### config.mk
export PLATFORM = asap7
export DESIGN_NAME = cpu_press
export DESIGN_NICKNAME = d
export VERILOG_FILES = /design/src/rtl/cpu_press_pkg.sv /design/src/rtl/cpu_press_tick_gen.sv /design/src/rtl/cpu_press.sv
export SDC_FILE = /design/constraint.sdc
export NUM_CORES = 1
export LEC_CHECK = 0
export ABC_AREA = 1
export BUFFER_PORTS_ARGS = -buffer_cell BUFx3_ASAP7_75t_R
export CAP_MARGIN = 40
export CORE_MARGIN = 2
export CORE_UTILIZATION = 45
export CORNER = WC
export DETAILED_ROUTE_END_ITERATION = 7
export PLACE_DENSITY = 0.67
export SLEW_MARGIN = 15
export SYNTH_ARGS = -nofsm -noshare
export SYNTH_HDL_FRONTEND = slang
export SYNTH_SLANG_ARGS = --single-unit
### constraint.sdc
# times in ps, capacitances in fF
create_clock -name clk -period 670 [get_ports clk]
set_input_delay 134 -clock clk [delete_from_list [all_inputs] [get_ports clk]]
set_output_delay 134 -clock clk [all_outputs]
set_load 0.5 [all_outputs]
### src/rtl/cpu_press_pkg.sv
// Shared types for the computer-player button presser: FSM state encoding and
// the width of the pulse and cool counters.
package cpu_press_pkg;

    localparam int CNT_W = 8;

    typedef enum logic [1:0] {
        IDLE,
        SAMPLE,
        PRESS,
        COOL
    } state_t;

endpackage

### src/rtl/cpu_press_tick_gen.sv
// Clearable divide-by-TICK_DIV counter; tick marks the last count of each period
// and the counter wraps to zero on that same cycle.
module tick_gen
    import cpu_press_pkg::*;
#(
    parameter int TICK_DIV = 16
) (
    input  logic clk,
    input  logic reset_n,
    input  logic clr,
    input  logic run,
    output logic tick
);

    localparam int TW = (TICK_DIV > 1) ? $clog2(TICK_DIV) : 1;
    localparam logic [TW-1:0] LAST = TW'(TICK_DIV - 1);

    logic [TW-1:0] cnt_q;
    logic [TW-1:0] cnt_d;

    assign tick = run && (cnt_q == LAST);

    always_comb begin
        cnt_d = cnt_q;
        if (clr) begin
            cnt_d = '0;
        end else if (run) begin
            cnt_d = tick ? '0 : cnt_q + 1'b1;
        end
    end

    always_ff @(posedge clk or negedge reset_n) begin
        if (!reset_n) begin
            cnt_q <= '0;
        end else begin
            cnt_q <= cnt_d;
        end
    end

endmodule

### src/rtl/cpu_press.sv
// Computer-player button presser: on each sample tick, presses when the random
// value is below the difficulty threshold, then blocks for a cool-down period.
module cpu_press
    import cpu_press_pkg::*;
#(
    parameter int WIDTH    = 10,
    parameter int TICK_DIV = 16,
    parameter int COOL_CYC = 8
) (
    input  logic             clk,
    input  logic             reset_n,
    input  logic [WIDTH-1:0] rnd,
    input  logic [WIDTH-1:0] thresh,
    input  logic             enable,
    output logic             press,
    output logic [CNT_W-1:0] press_cnt,
    output logic             cooling
);

    localparam logic [CNT_W-1:0] COOL_LOAD = CNT_W'(COOL_CYC - 1);

    state_t           state_q;
    state_t           state_d;
    logic [CNT_W-1:0] cool_q;
    logic [CNT_W-1:0] cool_d;
    logic [CNT_W-1:0] cnt_q;
    logic [CNT_W-1:0] cnt_d;
    logic             press_q;
    logic             press_d;
    logic             cooling_q;
    logic             cooling_d;
    logic             tick;
    logic             tick_clr;
    logic             tick_run;

    function automatic logic [CNT_W-1:0] sat_inc(input logic [CNT_W-1:0] v);
        return (v == '1) ? v : v + 1'b1;
    endfunction

    // Divider only advances in SAMPLE; any other state or a dropped enable
    // discards partial progress so each sampling run starts from zero.
    assign tick_run = (state_q == SAMPLE);
    assign tick_clr = (state_q != SAMPLE) || !enable;

    tick_gen #(
        .TICK_DIV(TICK_DIV)
    ) u_tick_gen (
        .clk    (clk),
        .reset_n(reset_n),
        .clr    (tick_clr),
        .run    (tick_run),
        .tick   (tick)
    );

    always_comb begin
        state_d = state_q;
        cool_d  = cool_q;
        case (state_q)
            IDLE: begin
                cool_d = '0;
                if (enable) begin
                    state_d = SAMPLE;
                end
            end
            SAMPLE: begin
                if (!enable) begin
                    state_d = IDLE;
                end else if (tick && (rnd < thresh)) begin
                    state_d = PRESS;
                end
            end
            PRESS: begin
                if (!enable) begin
                    state_d = IDLE;
                end else begin
                    state_d = COOL;
                    cool_d  = COOL_LOAD;
                end
            end
            COOL: begin
                if (!enable) begin
                    state_d = IDLE;
                    cool_d  = '0;
                end else if (cool_q == '0) begin
                    state_d = SAMPLE;
                end else begin
                    cool_d = cool_q - 1'b1;
                end
            end
            default: begin
                state_d = IDLE;
                cool_d  = '0;
            end
        endcase
    end

    // Outputs are registered from the next state so they change with the state.
    always_comb begin
        press_d   = (state_d == PRESS);
        cooling_d = (state_d == COOL);
        cnt_d     = press_d ? sat_inc(cnt_q) : cnt_q;
    end

    always_ff @(posedge clk or negedge reset_n) begin
        if (!reset_n) begin
            state_q   <= IDLE;
            cool_q    <= '0;
            cnt_q     <= '0;
            press_q   <= 1'b0;
            cooling_q <= 1'b0;
        end else begin
            state_q   <= state_d;
            cool_q    <= cool_d;
            cnt_q     <= cnt_d;
            press_q   <= press_d;
            cooling_q <= cooling_d;
        end
    end

    assign press     = press_q;
    assign cooling   = cooling_q;
    assign press_cnt = cnt_q;

endmodule
==> After elaboration in Yosys (flattened, before gate mapping) <==
Index checks and enable logic that the tools add are counted.
{ "word_totals": {"reg_bits": 24, "out_inout_bits": 10} }
{ "classes": {"add_sub_neg": 3, "order_cmp": 1, "eq_ne": 10, "n_mux": 14, "n_bitwise": 1, "n_reduce_logical": 10} }
{ "op_table": {"columns": ["op", "n"], "rows": [
  ["2-to-1 mux 8 bit", 3],
  ["case mux 8 bit (3 select lines)", 1],
  ["2-to-1 mux 2 bit", 6],
  ["2-to-1 mux 4 bit", 3],
  ["less-than comparator 10 bit", 1],
  ["adder 8 x 1 -> 8 bit (second input constant)", 1],
  ["equality test 2 bit (second input constant)", 4],
  ["equality test 8 bit (second input constant)", 1],
  ["zero test 8 bit", 1],
  ["case mux 2 bit (4 select lines)", 1],
  ["subtractor 8 x 1 -> 8 bit (second input constant)", 1],
  ["adder 4 x 1 -> 4 bit (second input constant)", 1],
  ["equality test 4 bit (second input constant)", 1],
  ["!= test 3 bit (second input constant)", 1],
  ["AND reduction 3 bit", 1],
  ["nonzero test 3 bit", 1],
  ["equality test 2 x 1 -> 1 bit (second input constant)", 1],
  ["logical AND 1 bit", 2],
  ["zero test 2 bit", 1],
  ["!= test 2 x 1 -> 1 bit (second input constant)", 1],
  ["!= test 2 bit (second input constant)", 1],
  ["AND reduction 2 bit", 1],
  ["nonzero test 2 bit", 1],
  ["zero test 1 bit", 1],
  ["2 further kinds", 2]
]} }

==> Longest topological paths before layout <==
Gate-level depths: netlist of the first run.
{ "depth": {"depth_word": 8, "ltp_mapped": 11, "depth_no_buf": 10} }

==> Hierarchy <==
A second synthesis of the first run with hierarchy kept.
{ "hier_totals": {"hier_cells": 215, "hier_area_um2": 27.206} }
{ "by_module_without_submodules": {"columns": ["module", "instances", "cells_each", "area_each_um2"], "rows": [
  ["cpu_press", 1, 190, 23.678],
  ["tick_gen", 1, 25, 3.528]
]} }

==> Worst setup path before layout of the first run <==
No wires, ideal clock.
{ "synth_timing": {"kind": "input to register", "start": "input thresh[3]", "end": "register cnt_q[2] (netlist: press_cnt[2])", "t_arrival_ps": 367.1, "slack_ps": 267.6, "path_stages": 9, "n_path_buf": 1, "cell_sequence": "INVx1 -> NAND2x1 -> AND2x2 -> NAND2x1 -> OAI21x1 -> AOI211x1 -> BUFx6f -> AND2x2 -> NOR2x2"} }
{ "synth_between": {"elab_chain_cells": 7} }
{ "synth_lines": {"columns": ["element", "line_no", "source"], "rows": [
  ["from (decl)", "cpu_press.sv:13", "input logic [WIDTH-1:0] thresh,"],
  ["less-than comparator 10 bit", "cpu_press.sv:68", "end else if (tick && (rnd < thresh)) begin"],
  ["logical AND 1 bit", "cpu_press.sv:68", null],
  ["2-to-1 mux 2 bit", "cpu_press.sv:68", null],
  ["2-to-1 mux 2 bit", "cpu_press.sv:66", "if (!enable) begin"],
  ["case mux 2 bit (4 select lines)", "cpu_press.sv:58", "case (state_q)"],
  ["equality test 2 bit", "cpu_press.sv:99", "press_d = (state_d == PRESS);"],
  ["via press_d", "cpu_press.sv:29", "logic press_d;"],
  ["AND reduction 2 bit (no line)", null, null],
  ["to (signal assigned)", "cpu_press.sv:114", "cnt_q <= cnt_d;"],
  ["to (decl)", "cpu_press.sv:26", "logic [CNT_W-1:0] cnt_q;"]
]} }
The timed path passes the listed nets, and every way through them passes these cells.
A chain may end at the register's enable or synchronous reset.

==> Final worst setup path of the first run <==
{ "layout_timing": {"start": "register state_q[0]", "end": "register cnt_q[2] (netlist: press_cnt[2])"} }
{ "layout_between": {"elab_chain_cells": 8, "word_cells_on_any_way": 14} }
{ "layout_lines": {"columns": ["element", "line_no", "source"], "rows": [
  ["from (decl)", "cpu_press.sv:22", "state_t state_q;"],
  ["from (signal assigned)", "cpu_press.sv:112", "state_q <= state_d;"],
  ["equality test 2 x 1 -> 1 bit", "cpu_press.sv:42, cpu_press.sv:58", null],
  ["logical AND 1 bit", "cpu_press_tick_gen.sv:21", "assign tick = run && (cnt_q == LAST);"],
  ["logical AND 1 bit", "cpu_press.sv:68", null],
  ["2-to-1 mux 2 bit", "cpu_press.sv:68", null],
  ["2-to-1 mux 2 bit", "cpu_press.sv:66", null],
  ["case mux 2 bit (4 select lines) (*)", "cpu_press.sv:58", null],
  ["equality test 2 bit (*)", "cpu_press.sv:99", null],
  ["AND reduction 2 bit (no line) (*)", null, null]
]} }
Every way passes the cells marked *; elsewhere a longest branch is shown, timed or not.

==> results by group, run 1 <==
Placed design
  – Hpwl dp: about 360 um
  – Port bufs: 32
  – Placed Area: 31.5 um2
  – Placed cell count: ~320
  – GP Congestion: 0.568

Synthesis
  – Mapped cell area: 26.3 um2
  – Mapped Avg Cell Area: ~0.13 um2
  – Post-synthesis adder-cell area fraction: less than 1%
  – Simple-gate share of the synthesized area: 30.5%
  – Post-Syn Instances: 210
  – XOR/XNOR Fraction of Synth Area: 4.32%
  – Largest family of logic cells by synthesized area: simple AND/OR/NAND/NOR gates
  – Register bit total from synthesis: 24
  – Post-synthesis cell type count: 26
  – Post-synthesis compound-gate area fraction: 19.9%
  – Sequential fraction of the synthesis area: 34.5%
  – Synthesis Warnings: 1

Timing
  – Worst Tran Pin Value: ~250 ps
  – Unrepaired setup endpoints after global routing: no
  – Final hold vios: 0
  – Pins over their slew limit: 0
  – Setup violators final: 0
  – Post-Route Skew: around 7.6 ps
  – Fin crit period: approximately 480 ps
  – Period utilisation layout: 72.0%
  – Fmax: around 2.1 GHz
  – Setup total negative slack: 0 ps
  – Max-slew headroom: 20.6%

Clock network
  – Post_cts resized: 0
  – Root Driver: BUFx2
  – Post-CTS Hold Buffers: 0
  – Deepest clock path buffer count: 2
  – Clock-pin slew on the worst setup and hold paths: 64 ps
  – CTS tree: built
  – CTS H-tree lvls: 1
  – Clk sinks: 24
  – Postcts setup bufs: 0
  – Worst skew pair latency: ~74 ps
  – CTS Buf Count: 3

Pwr
  – Power Dens Cells: 1500 nW/um2
  – Sw frac: 33.9%
  – Internal Dissipation: 31.2 uW
  – Max rail drop VDD: 0.516 mV
  – LEAKAGE: 0.354 uW
  – Net Switching: roughly 16 uW
  – Comb pwr share: 21.9%
  – Clock power share: between 30% and 40%
  – Reg power frac: between 40% and 50%

Critical path
  – Crit-path cells: INVx1 -> AND3x1 -> INVx1 -> AOI211x1 -> AOI21x1 -> NOR2x2
  – Worst r2r src: state_q[0]$_DFF_PN0_
  – Crit path max fanout: 10
  – WP data required: 717 ps
  – CP max stage delay: 122 ps
  – Critical path origin: state_q[0]$_DFF_PN0_
  – Most frequent cell on the critical path: INVx1
  – Worst EP arrival: roughly 530 ps
  – Crit-path slowest cell: AOI211x1
  – Setup crit start kind: flip-flop
  – Kind of critical path: reg -> reg
  – CP endpoint kind: flip-flop

Floorplan
  – I/O pins: 33
  – CORE AREA: 55.1 um2
  – Die area: 136 um2
  – Die Span Y: approximately 12 um
  – Die width: 11.7 um
  – Rows: 27
  – Initial Utilization: 47.8%

Detailed routing
  – Post-DRT Antenna Nets: 0
  – DR WL/cell: 1.31 um
  – Via count: 1743
  – DR top layer: M5
  – Drt drc: 0
  – DR iter-0 viols: 23
  – TritonRoute pass-1 iters: 2
  – M4 WL: between 40 and 50 um
  – M2 wire length: 171 um
  – M3 wire length: 190 um
  – Vias per inst: 5.43
  – Drt total wl: 420 um

Finish
  – Commonest non-fill, non-tap cell in the layout: INVx1
  – Post-layout util: between 50 and 60%
  – # nets final: 291
  – Final instance area: 31.9 um2
  – Commonest non-fill, non-tap cells in the layout: INVx1 (42), BUFx3 (32), NAND2x1 (27)
  – Share of cells above drive strength 1: 28.8%
  – Count of non-filler cells in the finished layout: 321
  – Fillers: 338
  – Diode count: 0
  – P&R area growth vs syn: 21.1%

Outcome
  – Run status: completed

Min path
  – Hold Path Class: in -> async

Global route
  – Global-route wire length before repair: 730 um
  – GRT Resource Usage Total: 3.95%
  – Grt total ovfl: 0
  – Vias in the first global route: 1603
  – Largest net degree at the start of global routing: 25

Run
  – Max-cap viol count: 0
-- cell families after synthesis --
group,after synthesis
AND/OR/NAND/NOR,76
flip-flops,24
XOR/XNOR,7
AO/OA/AOI/OAI,47
other,1
adder cells (fa/ha/maj),1
buffers and inverters,54
-- metal layers --
metal,vias to the layer above,GRT usage [%]
M7,-,0
M6,0,0
M5,0,1.36
M4,15,2.23
M3,74,7.17
M2,928,8.62
M1,726,-
-- cells in the mapped netlist --
library cell / instances / area, um2
AND2x2: 5 / 0.437
AND3x1: 5 / 0.437
AND3x2: 1 / 0.102
AO21x1: 8 / 0.700
AOI211x1: 1 / 0.175
AOI21x1: 10 / 1.17
AOI22x1: 1 / 0.146
BUFx2: 1 / 0.0729
BUFx6f: 1 / 0.146
DFFASRHQNx1: 24 / 9.10
INVx1: 42 / 1.84
INVx2: 9 / 0.525
INVx4: 1 / 0.0875
MAJx2: 1 / 0.131
NAND2x1: 27 / 2.36
NAND2x2: 5 / 0.729
NAND3x1: 5 / 0.802
NAND3x2: 1 / 0.292
NOR2x1: 19 / 1.66
NOR2x2: 5 / 0.729
NOR3x1: 3 / 0.481
OA21x2: 7 / 0.714
OAI21x1: 20 / 2.33
TIEHIx1: 1 / 0.0437
XNOR2x1: 1 / 0.175
XOR2x2: 6 / 0.962
-- cell type report --
type	count	area [um2]	area share [%]
sequential	24	9.10	28.5
inverter	52	2.45	7.68
multi-input combinational	131	14.5	45.6
timing repair buffer	32	2.80	8.78
tie	24	1.05	3.29
clock buffer	4	0.394	1.23
tap	54	1.57	4.94
-- power groups by stage --
stage | sequential, uW | combinational [uW] | clock, uW
CTS | 19.7 | 10.5 | 17.8
floorplan | 20.3 | 6.55 | 0
detailed placement | 20.4 | 10.5 | 0
global placement | 20.4 | 10.4 | 0
global route | 19.7 | 11.1 | 18.8
finish | 19.7 | 10.4 | 17.6
-- registers in the layout (all words and copies together), names as in the netlist --
| name | flops |
|---|---|
| press | 1 |
| state_q | 2 |
| cool_q | 8 |
| cooling | 1 |
| press_cnt | 8 |
| u_tick_gen.cnt_q | 4 |
-- critical path, delay by kind of cell (launching register included) --
| family | cells | cell delay (ps) |
|---|---|---|
| compound gates | 2 | 174 |
| flops | 1 | 121 |
| simple gates | 2 | 93 |
| buf+inv | 2 | 65 |
-- stage by stage --
step                worst slack, ps  power (uW)  hold slack (ps)
floorplan                       268        26.9             84.0
global placement                146        30.8             88.3
detailed placement              139        30.8             89.1
CTS                             187        48.0             57.6
global route                    170        49.6             55.5
finish                          188        47.7             57.2
-- path summary, 6_finish.rpt --
kind	end	slack, ps	cells after the start
setup / recovery	press_cnt[2]$_DFFE_PN0P_	188	6
hold / removal	press_cnt[5]$_DFFE_PN0P_	57	1
setup reg to reg	press_cnt[2]$_DFFE_PN0P_	188	6
hold reg to reg	press_cnt[6]$_DFFE_PN0P_	87	1
max in group asynchronous	press_cnt[4]$_DFFE_PN0P_	575	1
min in group clk	u_tick_gen.cnt_q[0]$_DFF_PN0_	75	2
No activity file was read; power rests on OpenSTA's default activity.
==> inputs of run 2 (changes only) <==
--- a/config.mk
+++ b/config.mk
@@ -5,14 +5,14 @@
 export SDC_FILE = /design/constraint.sdc
 export NUM_CORES = 1
 export LEC_CHECK = 0
-export ABC_AREA = 1
+export ABC_AREA = 0
 export BUFFER_PORTS_ARGS = -buffer_cell BUFx3_ASAP7_75t_R
 export CAP_MARGIN = 40
 export CORE_MARGIN = 2
 export CORE_UTILIZATION = 45
 export CORNER = WC
 export DETAILED_ROUTE_END_ITERATION = 7
-export PLACE_DENSITY = 0.67
+export PLACE_DENSITY = 0.68
 export SLEW_MARGIN = 15
 export SYNTH_ARGS = -nofsm -noshare
 export SYNTH_HDL_FRONTEND = slang
==> constraint.sdc (replaced) <==
# times in ps, capacitances in fF
create_clock -name clk -period 500 [get_ports clk]
set_input_delay 100 -clock clk [delete_from_list [all_inputs] [get_ports clk]]
set_output_delay 100 -clock clk [all_outputs]
set_load 0.5 [all_outputs]
==> results by group, run 2 <==
Detailed routing
  – Drt drc: 0 (unchanged)
  – DR WL/cell: 1.60 um (was 1.31 um)
  – Vias per inst: 5.78 (was 5.43)
  – M3 wire length: 223 um (was 190 um)
  – Drt total wl: 424 um (was 420 um)
  – TritonRoute pass-1 iters: 3 (was 2)
  – M2 wire length: 154 um (was 171 um)
  – DR iter-0 viols: 17 (was 23)
  – Via count: 1532 (was 1743)
  – M4 WL: 32 um (was 47 um)
  – Post-DRT Antenna Nets: 0 (unchanged)

Synthesis
  – Post-Syn Instances: 158 (was 210)
  – Sequential fraction of the synthesis area: 41.3% (was 34.5%)
  – Top_reg_cell synth: DFFASRHQNx1 (unchanged)
  – Most frequent cell after synthesis: INVx1 (unchanged)
  – Post-synthesis cell type count: 35 (was 26)
  – Synth area leader: DFFASRHQNx1 (unchanged)
  – Post-synth top cells: INVx1 (31), DFFASRHQNx1 (24), AND3x1 (11) (was INVx1 (42), NAND2x1 (27), DFFASRHQNx1 (24))
  – Dominant cells by area after synthesis: DFFASRHQNx1 (41%), INVx1 (6.2%), XNOR2x1 (4.8%) (was DFFASRHQNx1 (35%), NAND2x1 (9.0%), OAI21x1 (8.9%))
  – Mapped Avg Cell Area: 0.139 um2 (was 0.125 um2)
  – Top-area cell type share of the netlist area: 41.3% (was 34.5%)
  – Synthesis Warnings: 1 (unchanged)
  – Ys async rst share: 100% (unchanged)
  – Register bit total from synthesis: 24 (unchanged)
  – Mapped cell area: 22.0 um2 (was 26.3 um2)

Floorplan
  – Die Span Y: 11.0 um (was 11.7 um)
  – Die width: 11.0 um (was 11.7 um)
  – Die area: 121 um2 (was 136 um2)
  – Rows: 25 (was 27)
  – Initial Utilization: 47.2% (was 47.8%)
  – I/O pins: 33 (unchanged)
  – CORE AREA: 46.7 um2 (was 55.1 um2)

Finish
  – Share of cells above drive strength 1: 33.0% (was 28.8%)
  – # nets final: 239 (was 291)
  – Fillers: 280 (was 338)
  – Commonest non-fill, non-tap cells in the layout: BUFx3 (32), INVx1 (31), DFFASRHQNx1 (24), TIEHIx1 (24), AND3x1 (11) (was INVx1 (42), BUFx3 (32), NAND2x1 (27))
  – Commonest non-fill, non-tap cell in the layout: BUFx3 (was INVx1)
  – Diode count: 0 (unchanged)
  – P&R area growth vs syn: 24.9% (was 21.1%)

Timing
  – Setup total negative slack: 0 ps (unchanged)
  – Pins over their slew limit: 0 (unchanged)
  – Period utilisation layout: 88.2% (was 72.0%)
  – Max-slew headroom: 62.6% (was 20.6%)
  – Unrepaired setup endpoints after global routing: no (unchanged)
  – Setup violators final: 0 (unchanged)
  – Fin crit period: 441 ps (was 482 ps)
  – Worst Tran Pin Value: 120 ps (was 254 ps)
  – Fmax: 2.27 GHz (was 2.07 GHz)
  – Final hold vios: 0 (unchanged)
  – Post-Route Skew: 6.96 ps (was 7.60 ps)
  – Hold_ws: 24.5 ps (was 57.2 ps)

Clock network
  – Clk sinks: 24 (unchanged)
  – CTS H-tree lvls: 1 (unchanged)
  – Postcts setup bufs: 0 (unchanged)
  – CTS Buf Count: 3 (unchanged)
  – Deepest clock path buffer count: 2 (unchanged)
  – Worst skew pair latency: 72 ps (was 74 ps)
  – Root Driver: BUFx2 (unchanged)
  – Clock-pin slew on the worst setup and hold paths: 64 ps (about the same)
  – CTS tree: built (unchanged)
  – Post_cts resized: 0 (unchanged)
  – Post-CTS Hold Buffers: 0 (unchanged)

Pwr
  – LEAKAGE: 0.299 uW (was 0.354 uW)
  – Power Dens Cells: 2430 nW/um2 (was 1500 nW/um2)
  – Max rail drop VDD: 1.02 mV (was 0.516 mV)

Critical path
  – Setup crit start kind: flip-flop (unchanged)
  – Worst r2r src: u_tick_gen.cnt_q[0]$_DFF_PN0_ (was state_q[0]$_DFF_PN0_)
  – Worst EP arrival: 485 ps (was 529 ps)
  – Kind of critical path: reg -> reg (unchanged)
  – Critical path origin: u_tick_gen.cnt_q[0]$_DFF_PN0_ (was state_q[0]$_DFF_PN0_)
  – Crit path max fanout: 4 (was 10)
  – WP data required: 544 ps (was 717 ps)
  – CP endpoint kind: flip-flop (unchanged)

Global route
  – Vias in the first global route: 1542 (was 1603)
  – Largest net degree at the start of global routing: 25 (unchanged)
  – GRT Resource Usage Total: 4.26% (was 3.95%)
  – Global-route wire length before repair: 694 um (was 730 um)
  – Grt total ovfl: 0 (unchanged)

Placed design
  – Port bufs: 32 (unchanged)
  – GP Congestion: 0.543 (was 0.568)
  – Hpwl dp: 356 um (was 358 um)

Run
  – Max-cap viol count: 0 (unchanged)

Min path
  – Hold Path Class: in -> async (unchanged)

Outcome
  – Run status: completed (unchanged)
## run 2: cell types whose count changed in the layout (fill, tap and decap cells not counted), sizes merged, moves of 3 or more
cell / previous run / this run
AND2: 5 / 10
AND3: 6 / 13
AOI21: 10 / 3
INV: 52 / 32
NAND2: 32 / 9
NAND3: 6 / 1
NOR2: 24 / 3
NOR3: 3 / 0
OA211: 0 / 4
OAI21: 20 / 5
OAI22: 0 / 5
OR3: 0 / 4
XNOR2: 1 / 9
XOR2: 6 / 2
## run 2: layout make-up
type / instances / area, um2 / area share (%)
tie: 24 / 1.05 / 3.82
clock buffer: 4 / 0.394 / 1.43
timing repair buffer: 33 / 2.87 / 10.4
multi-input combinational: 98 / 11.2 / 40.8
sequential: 24 / 9.10 / 33.1
tap: 50 / 1.46 / 5.30
inverter: 32 / 1.41 / 5.14
## run 2: final timing paths
| check | endpoint | slack (ps) | depth (start not counted) |
|---|---|---|---|
| max reg2reg | press_cnt[3]$_DFFE_PN0P_ | 59 | 6 |
| min reg2reg | cool_q[6]$_DFFE_PN0P_ | 86 | 1 |
| max | press_cnt[3]$_DFFE_PN0P_ | 59 | 6 |
| min | cool_q[3]$_DFFE_PN0P_ | 24 | 1 |
| max in group asynchronous | press_cnt[1]$_DFFE_PN0P_ | 440 | 1 |
| min in group clk | state_q[0]$_DFF_PN0_ | 61 | 3 |
## run 2: cell families after synthesis
| family | Yosys count | synth area share (%) |
|---|---|---|
| AOI/OAI and AO/OA | 38 | 21.7 |
| buffers and inverters | 35 | 7.55 |
| DFF | 24 | 41.3 |
| xor gates and xnor gates | 11 | 8.41 |
| adders and majority gates | 1 | 0.596 |
| and+or+nand+nor | 48 | 20.2 |
| other | 1 | 0.199 |
## run 2: report_power, final
part | switching, uW | total, uW | internal [uW]
Combinational | 6.80 | 13.5 | 6.43
Clock | 13.3 | 23.5 | 10.1
Sequential | 0.294 | 29.9 | 29.5
Total | 20.4 | 66.8 | 46.1
## run 2: critical path: stages, from the launching register on
cell         delay [ps]
DFFASRHQNx1         125
OR3x1                67
AO31x2               39
AOI211x1             32
AND5x1               69
AND3x1               45
XNOR2x1              34
## run 2: metrics by stage
stage          worst slack, ps  instances  utilization [%]  instance area, um2  power, uW
2_1_floorplan             70.3        181                -                23.0       39.1
3_3_place_gp              70.9        261             58.1                27.1       44.0
3_5_place_dp              67.0        261             58.1                27.1       44.3
4_1_cts                   60.1        265             58.9                27.5       67.0
5_1_grt                   52.5        265             58.9                27.5       69.1
6_report                  59.1        265             58.9                27.5       66.8
## run 2: layer usage
layer  vias up  global-route usage (%)  share of wire (%)
M7           -                       0                  0
M6           0                       0                  0
M5           0                    1.21                3.5
M4          17                    2.00                7.5
M3          52                    9.15                 53
M2         852                    8.26                 36
M1         611                       -                  -
==> inputs of run 3 (changes only) <==
--- a/config.mk
+++ b/config.mk
@@ -9,10 +9,10 @@
 export BUFFER_PORTS_ARGS = -buffer_cell BUFx3_ASAP7_75t_R
 export CAP_MARGIN = 40
 export CORE_MARGIN = 2
-export CORE_UTILIZATION = 45
+export CORE_UTILIZATION = 55
 export CORNER = WC
 export DETAILED_ROUTE_END_ITERATION = 7
-export PLACE_DENSITY = 0.68
+export PLACE_DENSITY = 0.8
 export SLEW_MARGIN = 15
 export SYNTH_ARGS = -nofsm -noshare
 export SYNTH_HDL_FRONTEND = slang
==> results by group, run 3 (synthesis gave the netlist of run 2 again) <==
Global route
  – Global-route wire length before repair: 704 um (was 694 um)
  – Global routing's busiest layer: M3 (unchanged)
  – Largest net degree at the start of global routing: 25 (unchanged)
  – GRT Resource Usage Total: 4.93% (was 4.26%)
  – M2 Resource Use GR: 9.23% (was 8.26%)
  – Routing usage on M4: 2.86% (was 2.00%)
  – M3 GRT Util: 10.0% (was 9.15%)
  – Vias in the first global route: 1579 (was 1542)
  – Grt total ovfl: 0 (unchanged)

Critical path
  – Worst Reg-to-Reg Cells: 6 (unchanged)
  – Flop2flop setup slack: 62 ps (was 59 ps)
  – CP endpoint kind: flip-flop (unchanged)
  – Worst r2r src: u_tick_gen.cnt_q[1]$_DFF_PN0_ (was u_tick_gen.cnt_q[0]$_DFF_PN0_)
  – Worst EP arrival: 485 ps (about the same)
  – Terminus of the critical flop-to-flop path: press_cnt[3]$_DFFE_PN0P_ (unchanged)
  – Setup crit start kind: flip-flop (unchanged)
  – Kind of critical path: reg -> reg (unchanged)
  – WP data required: 547 ps (was 544 ps)
  – Crit path max fanout: 3 (was 4)

Placed design
  – Placed cell count: 255 (was 261)
  – GP Congestion: 0.505 (was 0.543)
  – Placed Area: 26.9 um2 (was 27.1 um2)
  – Port bufs: 32 (unchanged)
  – Hpwl dp: 356 um (about the same)

Floorplan
  – I/O pins: 33 (unchanged)
  – Die Span Y: 10.3 um (was 11.0 um)
  – Die area: 107 um2 (was 121 um2)
  – Rows: 22 (was 25)
  – CORE AREA: 37.2 um2 (was 46.7 um2)
  – Initial Utilization: 59.2% (was 47.2%)
  – Die width: 10.3 um (was 11.0 um)

Clock network
  – Postcts setup bufs: 0 (unchanged)
  – Worst skew pair latency: 75 ps (was 72 ps)
  – CTS Buf Count: 3 (unchanged)
  – CTS tree: built (unchanged)
  – CTS H-tree lvls: 1 (unchanged)
  – Root Driver: BUFx2 (unchanged)
  – Post-CTS Hold Buffers: 0 (unchanged)
  – Clk sinks: 24 (unchanged)
  – Deepest clock path buffer count: 2 (unchanged)
  – Post_cts resized: 0 (unchanged)
  – Clock-pin slew on the worst setup and hold paths: 68 ps (was 64 ps)

Timing
  – Setup total negative slack: 0 ps (unchanged)
  – Worst Tran Pin Value: 118 ps (was 120 ps)
  – Final hold vios: 0 (unchanged)
  – Unrepaired setup endpoints after global routing: no (unchanged)
  – Max-slew headroom: 63.2% (was 62.6%)
  – Period utilisation layout: 87.6% (was 88.2%)
  – Fmax: 2.28 GHz (was 2.27 GHz)
  – Post-Route Skew: 8.53 ps (was 6.96 ps)
  – Fin crit period: 438 ps (was 441 ps)
  – Setup violators final: 0 (unchanged)
  – Pins over their slew limit: 0 (unchanged)

Detailed routing
  – Vias per inst: 6.19 (was 5.78)
  – Via count: 1602 (was 1532)
  – TritonRoute pass-1 iters: 2 (was 3)
  – Post-DRT Antenna Nets: 0 (unchanged)
  – DR iter-0 viols: 10 (was 17)
  – DR WL/cell: 1.67 um (was 1.60 um)
  – Drt drc: 0 (unchanged)
  – Drt total wl: 432 um (was 424 um)

Finish
  – P&R area growth vs syn: 23.6% (was 24.9%)
  – # nets final: 239 (unchanged)
  – Commonest non-fill, non-tap cell in the layout: BUFx3 (unchanged)
  – Fillers: 197 (was 280)
  – Diode count: 0 (unchanged)
  – Share of cells above drive strength 1: 33.0% (unchanged)
  – Commonest non-fill, non-tap cells in the layout: BUFx3 (32), INVx1 (31), DFFASRHQNx1 (24), TIEHIx1 (24), AND3x1 (11) (unchanged)
  – Post-layout util: 73.2% (was 58.9%)
  – Count of non-filler cells in the finished layout: 259 (was 265)
  – Final instance area: 27.2 um2 (was 27.5 um2)

Pwr
  – Total power: 63.1 uW (was 66.8 uW)
  – LEAKAGE: 0.297 uW (was 0.299 uW)
  – Power Dens Cells: 2320 nW/um2 (was 2430 nW/um2)
  – Max rail drop VDD: 1.17 mV (was 1.02 mV)

Run
  – Max-cap viol count: 0 (unchanged)

Min path
  – Hold Path Class: in -> async (unchanged)

Outcome
  – Run status: completed (unchanged)
==> run 3: stage by stage <==
stage          hold slack (ps)  setup WS (ps)
2_1_floorplan             71.8           70.3
3_3_place_gp              89.0           71.8
3_5_place_dp              88.9           66.5
4_1_cts                   21.1           62.6
5_1_grt                   19.8           52.4
6_report                  20.5           61.9
==> run 3: metal layers <==
metal,routed length (um),up-vias
M7,0,-
M6,0,0
M5,18,0
M4,51,16
M3,221,82
M2,141,893
M1,-,611
==> run 3: worst max path at each step <==
stage                             startpoint                  endpoint  slack [ps]
3_5_place_dp                          rnd[8]  press_cnt[3]$_DFFE_PN0P_          67
5_1_grt        u_tick_gen.cnt_q[1]$_DFF_PN0_  press_cnt[3]$_DFFE_PN0P_          52
3_3_place_gp                          rnd[8]  press_cnt[3]$_DFFE_PN0P_          72
2_1_floorplan           state_q[0]$_DFF_PN0_  press_cnt[3]$_DFFE_PN0P_          70
6_report       u_tick_gen.cnt_q[1]$_DFF_PN0_  press_cnt[3]$_DFFE_PN0P_          62
4_1_cts        u_tick_gen.cnt_q[0]$_DFF_PN0_  press_cnt[3]$_DFFE_PN0P_          63
==> run 3: final cells by class <==
type	instances	area, um2	area share, %
clock buffer	3	0.219	0.803
multi-input combinational	98	11.2	41.2
clock inverter	1	0.0729	0.268
inverter	32	1.41	5.20
tie	24	1.05	3.86
tap	44	1.28	4.71
sequential	24	9.10	33.4
timing repair buffer	33	2.87	10.6
==> run 3: worst max-delay path: stages, from the launching register on <==
cell and delay (ps):
DFFASRHQNx1 123, OR3x1 68, AO31x2 39, AOI211x1 30
AND5x1 69, AND3x1 46, XNOR2x1 35
==> run 3: report_power, final <==
group,total [uW],switching (uW),internal [uW]
combinational,13.5,6.84,6.43
sequential,29.9,0.281,29.5
clock,19.7,14.1,5.60
